### config.mk
export PLATFORM = asap7
export DESIGN_NAME = logic_arbiter
export DESIGN_NICKNAME = d
export VERILOG_FILES = /design/src/rtl/logic_arbiter.sv
export SDC_FILE = /design/constraint.sdc
export NUM_CORES = 1
export LEC_CHECK = 0
export CORE_MARGIN = 2
export CORE_UTILIZATION = 45
export CORNER = TC
export CTS_CLUSTER_SIZE = 28
export DETAILED_ROUTE_END_ITERATION = 12
export DONT_BUFFER_PORTS = 1
export HOLD_SLACK_MARGIN = 2.0
export PLACE_DENSITY = 0.69
export SETUP_SLACK_MARGIN = 30.0
export SLEW_MARGIN = 20
export SYNTH_ARGS = -nofsm -noshare
export SYNTH_HDL_FRONTEND = slang
export SYNTH_SLANG_ARGS = --single-unit
### constraint.sdc
# times in ps, capacitances in fF
create_clock -name clk -period 560 [get_ports clk]
set_clock_uncertainty 15 [all_clocks]
set_input_delay 140 -clock clk [delete_from_list [all_inputs] [get_ports clk]]
set_output_delay 140 -clock clk [all_outputs]
set_load 0.5 [all_outputs]
### src/rtl/logic_arbiter.sv
// Round-robin arbiter/sequencer sharing one combinational logic unit
// (AND/OR/XOR/NOR) between two requesters. One operation is in flight at a
// time: IDLE accepts and registers operands, EXEC lets the shared unit settle
// for one cycle and captures its result, RESP holds the tagged result until
// the consumer takes it.
module logic_arbiter #(
    parameter int WIDTH = 32
) (
    input  logic             clk,
    input  logic             reset,

    input  logic             req0_valid,
    input  logic [WIDTH-1:0] req0_a,
    input  logic [WIDTH-1:0] req0_b,
    input  logic [1:0]       req0_sel,
    output logic             req0_ready,

    input  logic             req1_valid,
    input  logic [WIDTH-1:0] req1_a,
    input  logic [WIDTH-1:0] req1_b,
    input  logic [1:0]       req1_sel,
    output logic             req1_ready,

    output logic [WIDTH-1:0] lu_a,
    output logic [WIDTH-1:0] lu_b,
    output logic [1:0]       lu_sel,
    input  logic [WIDTH-1:0] lu_out,

    output logic             rsp_valid,
    output logic [WIDTH-1:0] rsp_data,
    output logic             rsp_id,
    input  logic             rsp_ready
);

    typedef enum logic [1:0] {
        IDLE = 2'd0,
        EXEC = 2'd1,
        RESP = 2'd2
    } state_t;

    state_t           state_q, state_d;
    logic             last_grant_q, last_grant_d;
    logic             id_q, id_d;
    logic [WIDTH-1:0] lu_a_q, lu_a_d;
    logic [WIDTH-1:0] lu_b_q, lu_b_d;
    logic [1:0]       lu_sel_q, lu_sel_d;
    logic             rsp_valid_q, rsp_valid_d;
    logic [WIDTH-1:0] rsp_data_q, rsp_data_d;
    logic             rsp_id_q, rsp_id_d;

    logic             gnt_valid;
    logic             gnt_id;

    // Round-robin pick: a lone requester always wins, a tie goes to the one
    // that was not granted last. Only meaningful while in IDLE.
    always_comb begin
        gnt_valid = 1'b0;
        gnt_id    = 1'b0;
        if (state_q == IDLE) begin
            if (req0_valid && req1_valid) begin
                gnt_valid = 1'b1;
                gnt_id    = ~last_grant_q;
            end else if (req0_valid) begin
                gnt_valid = 1'b1;
                gnt_id    = 1'b0;
            end else if (req1_valid) begin
                gnt_valid = 1'b1;
                gnt_id    = 1'b1;
            end
        end
    end

    assign req0_ready = gnt_valid && (gnt_id == 1'b0);
    assign req1_ready = gnt_valid && (gnt_id == 1'b1);

    // Next-state and datapath updates for the IDLE/EXEC/RESP sequence.
    always_comb begin
        state_d      = state_q;
        last_grant_d = last_grant_q;
        id_d         = id_q;
        lu_a_d       = lu_a_q;
        lu_b_d       = lu_b_q;
        lu_sel_d     = lu_sel_q;
        rsp_valid_d  = rsp_valid_q;
        rsp_data_d   = rsp_data_q;
        rsp_id_d     = rsp_id_q;

        unique case (state_q)
            IDLE: begin
                if (gnt_valid) begin
                    lu_a_d       = gnt_id ? req1_a   : req0_a;
                    lu_b_d       = gnt_id ? req1_b   : req0_b;
                    lu_sel_d     = gnt_id ? req1_sel : req0_sel;
                    id_d         = gnt_id;
                    last_grant_d = gnt_id;
                    state_d      = EXEC;
                end
            end
            EXEC: begin
                // Operands have been stable on the unit for a full cycle.
                rsp_data_d  = lu_out;
                rsp_id_d    = id_q;
                rsp_valid_d = 1'b1;
                state_d     = RESP;
            end
            RESP: begin
                // Data and id are left as-is after the handshake.
                if (rsp_ready) begin
                    rsp_valid_d = 1'b0;
                    state_d     = IDLE;
                end
            end
            default: begin
                state_d = IDLE;
            end
        endcase
    end

    // State register; reset discards any in-flight op or pending response.
    always_ff @(posedge clk) begin
        if (reset) begin
            state_q      <= IDLE;
            last_grant_q <= 1'b1;
            id_q         <= 1'b0;
            lu_a_q       <= '0;
            lu_b_q       <= '0;
            lu_sel_q     <= 2'd0;
            rsp_valid_q  <= 1'b0;
            rsp_data_q   <= '0;
            rsp_id_q     <= 1'b0;
        end else begin
            state_q      <= state_d;
            last_grant_q <= last_grant_d;
            id_q         <= id_d;
            lu_a_q       <= lu_a_d;
            lu_b_q       <= lu_b_d;
            lu_sel_q     <= lu_sel_d;
            rsp_valid_q  <= rsp_valid_d;
            rsp_data_q   <= rsp_data_d;
            rsp_id_q     <= rsp_id_d;
        end
    end

    assign lu_a      = lu_a_q;
    assign lu_b      = lu_b_q;
    assign lu_sel    = lu_sel_q;
    assign rsp_valid = rsp_valid_q;
    assign rsp_data  = rsp_data_q;
    assign rsp_id    = rsp_id_q;

endmodule

==> impl_metrics.toml, run 1 <==
[run_status]
outcome = "completed"

[detailed_routing]
drc = 0
drt-initial-drc-count = 173
avgRoutedWirePerCell_um = 3.140
vias = 5321
routed_via_density = 8.275
ant_nets = 0
wl_um = 2019
first_pass_iters = 4

[worst_setup_path]
path_class = "reg2out"
cp-start-kind = "flop"
reg2regPathDepth = 6
critPathCaptureType = "output port"
r2r-end = "lu_a[22]"
rr_startpoint = "state_q[1]"
required_ps = 405
cp.arrival_ps = 261
r2r_slack_ps = 166
worstPathMaxFanout = 38

[floorplan]
die_y_um = 16.53
dieWidth_um = 16.53
core.rowCount = 45
core-area_um2 = 150.9
initial_core_util = 0.4678
ios = 271
die_area_um2 = 273.1

[clocking]
cts_max_level = 3
cts_setup_buffers = 0
clkSinkCount = 104
cts_hold_buffers = 0
cts_root_buf = "BUFx4"
cts_buffers = 9
clkLatencyLatePin_ps = 67
clockBufferDepth = 2
cts_tree = "done"
ctsResizeCount = 0
clk_pin_slew_ps = 30

[timing]
rsz0062_at_grt = "false"
finalMaxSlewViolations = 0
fmax_mhz = 2403
finalHoldViolCount = 0
tightestPinTransition_ps = 228.5
setup_viol = 0
fin_crit_ps = 416.2
min_period_over_period = 0.7431
fin_ws_ps = 143.8
relSlewSlack = 0.2860
final.setup.tns_ps = 0

[hold_path]
hold_path.class = "reg2reg"
min_from = "rsp_valid"
hold_end = "rsp_valid"
min_delay_path_depth = 1

[place]
dp_hpwl_um = 1535
port_buffers = 0
gp_congestion = 0.5794
dp_slack_ps = 153.3

[final_layout]
drive_gt1_frac = 0.2640
fin_nets = 717
fillers = 771
antenna_cells = 0
area_growth_pct = 1.694

[flow_run]
cap_violations = 0

[yosys]
syn_inst = 580
synth_warnings = 1
avgSynthCellArea_um2 = 0.1217
synth-seq-cells = 104
syn_nets = 749
yosysUniqueCellTypes = 23
syn_area_um2 = 70.60
yosysSeqAreaShare = 0.4296

[grt]
gr-total-overflow = 0
grt_pass1_vias = 4882
grtUsageTotal = 0.08463
grt_max_degree = 67
grt_first_pass_wirelength_um = 2806

[pwr]
p_per_area_nw_per_um2 = 7125
leakagePower_nw = 57.17
ir_drop_mv = 1.401
-- state kept, by name (all words and copies together), names as in the netlist --
signal,count
id_q,1
last_grant_q,1
lu_a,32
lu_b,32
lu_sel,2
rsp_data,32
rsp_id,1
rsp_valid,1
state_q,2
-- stage by stage --
stage	hold WS, ps	power, mW	std cells	utilization	area (um2)
final	44.89	0.5115	643	0.4757	71.79
after global routing	39.54	0.5272	643	0.4757	71.79
after CTS	42.84	0.5124	641	0.4738	71.50
after detailed placement	45.29	0.3944	625	0.4608	69.53
after global placement	42.67	0.3922	623	0.4588	69.24
after floorplan	40.75	0.3889	580	-	70.60
-- critical path, cell delays in order (launching register included) --
cell      delay (ps)
DFFHQNx1          54
BUFx3             52
AND2x4            33
OA21x2            26
AND2x2            21
-- where the power goes --
group / total, mW / switching [mW] / leakage (nW) / internal [mW]
Combinational: 0.124 / 0.0639 / 31.5 / 0.0596
Clock: 0.126 / 0.0780 / 2.15 / 0.0477
Sequential: 0.262 / 0.00741 / 23.5 / 0.255
-- layer usage --
layer  wire length [um]  part of all wire  track usage  vias up
M5                  291              0.14      0.06836        0
M6                    0                 0            0        0
M1                    -                 -            -     1927
M4                  416              0.21      0.07777      182
M2                  574              0.28       0.1473     2632
M7                    0                 0            0        -
M3                  737              0.37       0.1340      580
-- cells by family after synthesis --
group	count (synthesis)	synth area share
AOI/OAI and AO/OA	174	0.2534
buffers and inverters	160	0.1316
and+or+nand+nor	142	0.1855
DFF	104	0.4296
-- placed cells by master, fill, tap and decap left out, drive strengths merged --
cell | Yosys | final
AND3 | 33 | 33
BUF | 55 | 24
OA21 | 33 | 33
DFFHQN | 104 | 104
AO32 | 34 | 34
OR2 | 34 | 34
OR3 | 34 | 34
INV | 105 | 108
AOI21 | 2 | 2
NOR2 | 1 | 1
OR4 | 32 | 32
OAI21 | 2 | 2
CKINVDC | 0 | 1
AO21 | 68 | 68
AND2 | 6 | 6
OA211 | 34 | 34
NAND2 | 2 | 2
AOI211 | 1 | 1
-- cell type report --
| class | count | area, um2 | share of cell area |
|---|---|---|---|
| sequential | 104 | 30.33 | 0.4224 |
| multi-input combinational | 316 | 30.98 | 0.4316 |
| clock inverter | 4 | 0.6124 | 0.008530 |
| timing repair buffer | 12 | 1.283 | 0.01787 |
| inverter | 105 | 4.607 | 0.06418 |
| tap | 90 | 2.624 | 0.03656 |
| clock buffer | 12 | 1.356 | 0.01889 |
-- synthesized netlist by cell type, drive strengths merged --
cell,n,area share
NOR2,1,0.0012
AOI211,1,0.0025
AO21,68,0.084
AO32,34,0.056
INV,105,0.065
BUF,55,0.067
AND2,6,0.0083
AND3,33,0.043
AOI21,2,0.0033
OR4,32,0.046
OA21,33,0.048
OAI21,2,0.0033
OR3,34,0.042
DFFHQN,104,0.43
OR2,34,0.042
OA211,34,0.056
NAND2,2,0.0025
-- worst max path at each step --
| stage | start | end | slack, ps | cells after the start |
|---|---|---|---|---|
| finish | state_q[1] | req0_ready | 144 | 4 |
| global route | state_q[1] | req0_ready | 129 | 4 |
| CTS | state_q[1] | req0_ready | 142 | 4 |
| detailed placement | req0_valid | req0_ready | 153 | 4 |
| global placement | req0_valid | req0_ready | 153 | 4 |
| floorplan | req1_valid | req0_ready | 141 | 5 |
Note: power is estimated with default switching activity, not from simulation.
==> inputs of run 2 (changes only) <==
ABC_AREA = 1   (was unset)
PLACE_DENSITY = 0.71   (was 0.69)
clock period = 350 ps   (was 560 ps; I/O delays follow)
==> run 2 against run 1 <==
Total power up 85%. First-iteration DRC count is 34% lower. Synthesized area increased by 19%. Final area is 30% higher. Non-clock buffer count grew 75. Core utilization grew 4.5 points. Largest power group unchanged. Clock power rose by 98%. Critical path type unchanged. Cell count rose by 34%.
==> impl_metrics.toml, run 2 <==
[yosys]
synthFlopType = "DFFHQNx1"
yosysMostFrequentCell = "INVx1"
avgSynthCellArea_um2 = 0.1182
yosysUniqueCellTypes = 18
synth-seq-cells = 104
synth_compound_area_frac = 0.3538
synth_adder_area_share = 0
synth_warnings = 1
syn_nets = 877
async_flop_share = 0
synthSimpleGateAreaFrac = 0.1477
yosysSeqAreaShare = 0.3624
synth_comb_area_leader = "compound AO/OA/AOI/OAI gates"
synth_top_area_share = 0.3624
synth_top_area_cell = "DFFHQNx1"
synth_xor_xnor_area_share = 0
synth_area_leaders = "DFFHQNx1, AOI21x1, OAI21x1"
syn_inst = 708
synthTopCellsByCount = "INVx1, DFFHQNx1, AOI21x1, OAI21x1, NAND2x1"
syn_area_um2 = 83.69

[grt]
grt_max_degree = 51
grt_pass1_vias = 5719
grt_first_pass_wirelength_um = 3182
grtUsageTotal = 0.08248
gr-total-overflow = 0

[timing]
min_period_over_period = 0.9131
final.setup.tns_ps = 0
tightestPinTransition_ps = 178.5
setup_viol = 0
fin_crit_ps = 319.6
rsz0062_at_grt = "true"
finalHoldViolCount = 0
fin_ws_ps = 30.42
relSlewSlack = 0.4422
finalMaxSlewViolations = 0
fmax_mhz = 3129

[worst_setup_path]
cp-start-kind = "flop"
reg2regPathDepth = 9
r2r_slack_ps = 47
path_class = "reg2out"
worstPathMaxFanout = 18
required_ps = 248
r2r-end = "lu_b[21]"
rr_startpoint = "state_q[0]"
critPathCaptureType = "output port"
cp.arrival_ps = 217

[place]
dp_slack_ps = 55.46
dp_hpwl_um = 1728
gp_congestion = 0.5700
port_buffers = 0

[floorplan]
die_y_um = 17.64
core-area_um2 = 179.3
ios = 271
initial_core_util = 0.4667
dieWidth_um = 17.64
core.rowCount = 49
die_area_um2 = 311.1

[final_layout]
final_common_cell = "INVx1"
fillers = 908
area_growth_pct = 11.59
drive_gt1_frac = 0.2286
fin_nets = 925
antenna_cells = 0
final_cell_mix = "INVx1, DFFHQNx1, AOI21x1"

[hold_path]
min_from = "req0_b[14]"
hold_end = "lu_b[14]"
min_delay_path_depth = 2
hold_path.class = "in2reg"

[run_status]
outcome = "completed"

[clocking]
clockBufferDepth = 2
clk_pin_slew_ps = 34
cts_buffers = 9
cts_root_buf = "BUFx4"
cts_max_level = 3
clkLatencyLatePin_ps = 68
cts_tree = "done"
clkSinkCount = 104

[detailed_routing]
drc = 0
drt-initial-drc-count = 114
ant_nets = 0
first_pass_iters = 3
wl_um = 2222
avgRoutedWirePerCell_um = 2.587
vias = 5964
routed_via_density = 6.943

[flow_run]
cap_violations = 0

[pwr]
leakagePower_nw = 70.39
ir_drop_mv = 3.149
p_per_area_nw_per_um2 = 10150
## run 2: cell count changes after synthesis, sizes merged, moves of 33 or more
cell,change
AOI21,+98
INV,+69
OAI21,+67
NAND2,+66
AO21,-35
AO32,-34
NOR3,+34
OA211,-34
OR2,-34
AND3,-33
## run 2: cell type report
cell class              count  area, um2  share of cell area
inverters                 174      7.669             0.08212
repair buffers             87      7.552             0.08087
clock inverters             5      1.210             0.01296
well taps                  98      2.858             0.03060
flip-flops and latches    104      30.33              0.3247
multi-input cells         380      41.98              0.4495
clock buffers              11      1.793             0.01920
## run 2: how the worst max path moves through the flow
stage	startpoint	cells past startpoint	slack (ps)	end
after floorplan	req0_valid	4	32	req1_ready
after global placement	state_q[1]	6	63	lu_b[3]
after detailed placement	state_q[1]	6	55	lu_b[7]
after CTS	state_q[1]	3	31	req0_ready
after global routing	last_grant_q	3	23	req1_ready
final	last_grant_q	3	30	req1_ready
## run 2: layer usage
| layer | routed length [um] | share of wire | GRT usage | up-vias |
|---|---|---|---|---|
| M1 | - | - | - | 2307 |
| M2 | 673 | 0.30 | 0.1420 | 2979 |
| M6 | 0 | 0 | 0 | 0 |
| M3 | 940 | 0.42 | 0.1491 | 488 |
| M4 | 346 | 0.16 | 0.06443 | 190 |
| M7 | 0 | 0 | 0 | - |
| M5 | 262 | 0.12 | 0.05542 | 0 |
## run 2: logic make-up (layout without fill, tap and decap cells)
| family | count (synthesis) | count (layout) |
|---|---|---|
| buffers and inverters | 224 | 277 |
| and+or+nand+nor | 111 | 111 |
| DFF | 104 | 104 |
| AOI/OAI and AO/OA | 269 | 269 |
## run 2: per-stage QoR
stage	instance area, um2	utilization	std cells	power [mW]	hold WS, ps
CTS	89.84	0.5010	815	0.9380	2.021
floorplan	83.69	-	708	0.6646	38.43
finish	93.38	0.5208	859	0.9478	5.512
global route	93.38	0.5208	859	0.9787	-0.1022
detailed placement	84.77	0.4727	773	0.6871	44.47
global placement	84.77	0.4727	773	0.6810	44.96
## run 2: where the power goes
group	internal, mW	total [mW]	switching [mW]
Sequential	0.407	0.423	0.0159
Combinational	0.107	0.275	0.168
Clock	0.114	0.250	0.136
## run 2: critical path: stages, from the launching register on
cell      delay (ps)
DFFHQNx1          64
OAI21x1           27
NOR2x2            23
BUFx16f           27
## run 2: timing repair
| action | CTS | global route |
|---|---|---|
| cloned | 0 | 1 |
| endpoints found under the setup margin | 1 | 3 |
| pin swaps | 2 | 4 |
| resized for setup | 2 | 4 |
| endpoints found under the hold margin | 41 | 29 |
| hold buffers | 22 | 36 |
| setup buffers | 4 | 7 |
==> inputs of run 3 (changes only) <==
CORE_UTILIZATION = 28   (was 45)
PLACE_DENSITY = 0.52   (was 0.71)
==> run 3 against run 2 <==
Setup slack better by 16 ps. Die area is 46% higher. Routed wire length is 4.7% higher. First-iteration DRC count is 17% lower. Via count is 2.5% lower. Final area is 0.87% lower. Combinational power is 3% lower. Sequential share of layout area is 0.29 points higher. Sequential power hardly changed.
==> impl_metrics.toml, run 3 (same netlist as run 2, synthesis figures left out) <==
[run_status]
outcome = "completed"

[worst_setup_path]
critPathCaptureType = "output port"
rr_startpoint = "state_q[1]"
crit_slowest_cell = "DFFHQNx1"
reg2regPathDepth = 7
worstPathMaxFanout = 8
cp_num_buf_inv = 0
path_cells = "OAI21x1 > NOR2x2"
required_ps = 248
cp.arrival_ps = 201
slowest_delay_ps = 69
r2r_slack_ps = 47
r2r-end = "lu_b[21]"
crit_family = "flip-flops"
cp-start-kind = "flop"
path_class = "reg2out"
startpoint = "last_grant_q"

[floorplan]
dieWidth_um = 21.29
initial_core_util = 0.2856
ios = 271
die_y_um = 21.29
core-area_um2 = 293.0
core.rowCount = 63
die_area_um2 = 453.2

[hold_path]
min_from = "req0_a[29]"
hold_path.class = "in2reg"
min_delay_path_depth = 2
hold_end = "lu_a[29]"

[detailed_routing]
routed_via_density = 6.578
ant_nets = 0
vias = 5815
avgRoutedWirePerCell_um = 2.632
drt-m2-wl_um = 894
drt-initial-drc-count = 95
first_pass_iters = 4
wl_um = 2327
wl_m3_um = 833
wl_m4_um = 425
drc = 0

[final_layout]
post_layout_nonfiller_instances = 884
final_cell_mix = "INVx1, DFFHQNx1, AOI21x1"
final_area_um2 = 92.57
area_growth_pct = 10.61
final_common_cell = "INVx1"
antenna_cells = 0
drive_gt1_frac = 0.2256
fin_nets = 922

[grt]
grt_pass1_vias = 5322
grtUsageTotal = 0.06016
gr-total-overflow = 0
grt_max_degree = 72
grt_first_pass_wirelength_um = 3381

[pwr]
swShare = 0.3585
seqPwrFrac = 0.473
power.total_uw = 892.6
p_sw_uw = 320.0
ir_drop_mv = 1.926
comb_power_share = 0.300
p_per_area_nw_per_um2 = 9643
clkPwrFrac = 0.227
leakagePower_nw = 68.12
internal_power_uw = 572.6

[timing]
fin_crit_ps = 303.9
fmax_mhz = 3291
finalHoldViolCount = 0
hold_ws_ps = 6.292
min_period_over_period = 0.8682
rsz0062_at_grt = "false"
tightestPinTransition_ps = 177.6
final.setup.tns_ps = 0
setup_viol = 0
relSlewSlack = 0.4450
finalMaxSlewViolations = 0

[flow_run]
cap_violations = 0

[place]
place_inst = 801
dp_hpwl_um = 1773
placedInstanceArea_um2 = 85.53
gp_congestion = 0.5608
port_buffers = 0

[clocking]
clockBufferDepth = 2
clk_pin_slew_ps = 33
cts_buffers = 9
cts_tree = "done"
cts_root_buf = "BUFx4"
ctsResizeCount = 0
clkSinkCount = 104
cts_max_level = 3
clkLatencyLatePin_ps = 69
## run 3: cell count changes in the layout (fill, tap and decap cells not counted), sizes merged
cell | before | now
INV | 176 | 179
CKINVDC | 3 | 2
BUF | 98 | 93
## run 3: stage by stage
step | setup slack (ps) | utilization
2_1_floorplan | 31.80 | -
3_3_place_gp | 66.07 | 0.2919
3_5_place_dp | 63.40 | 0.2919
4_1_cts | 38.55 | 0.3131
5_1_grt | 30.11 | 0.3159
6_report | 46.12 | 0.3159
## run 3: cell type report
cell class              instances  area (um2)
flip-flops and latches        104       30.33
repair buffers                 84       6.823
well taps                     126       3.674
multi-input cells             380       41.98
inverters                     174       7.655
fillers                      1359       200.4
clock inverters                 7       1.196
clock buffers                   9      0.9185
## run 3: layer usage
layer,vias to the layer above,global-route usage,part of all wire
M7,-,0,0
M6,2,0,0
M5,6,0.02711,0.074
M4,132,0.05484,0.18
M3,445,0.09077,0.36
M2,2929,0.1296,0.38
M1,2301,-,-
## run 3: power by group through the flow
| stage | Combinational [mW] | Clock (mW) | Sequential, mW |
|---|---|---|---|
| 2_1_floorplan | 0.228 | 0 | 0.436 |
| 3_3_place_gp | 0.250 | 0 | 0.438 |
| 3_5_place_dp | 0.250 | 0 | 0.438 |
| 4_1_cts | 0.269 | 0.209 | 0.422 |
| 5_1_grt | 0.287 | 0.219 | 0.424 |
| 6_report | 0.268 | 0.202 | 0.422 |
## run 3: what timing repair did
item	in CTS	in global routing
pin swaps	0	7
endpoints found under the hold margin	31	8
setup endpoints to repair	2	16
setup buffers	1	2
hold buffers	55	9
cloned	0	0
## run 3: how the worst max path moves through the flow
stage / end / slack, ps / cells past startpoint
floorplan: req1_ready / 32 / 4
global placement: lu_b[13] / 66 / 6
finish: req1_ready / 46 / 2
CTS: req0_ready / 39 / 2
detailed placement: lu_a[24] / 63 / 7
global route: req0_ready / 30 / 2
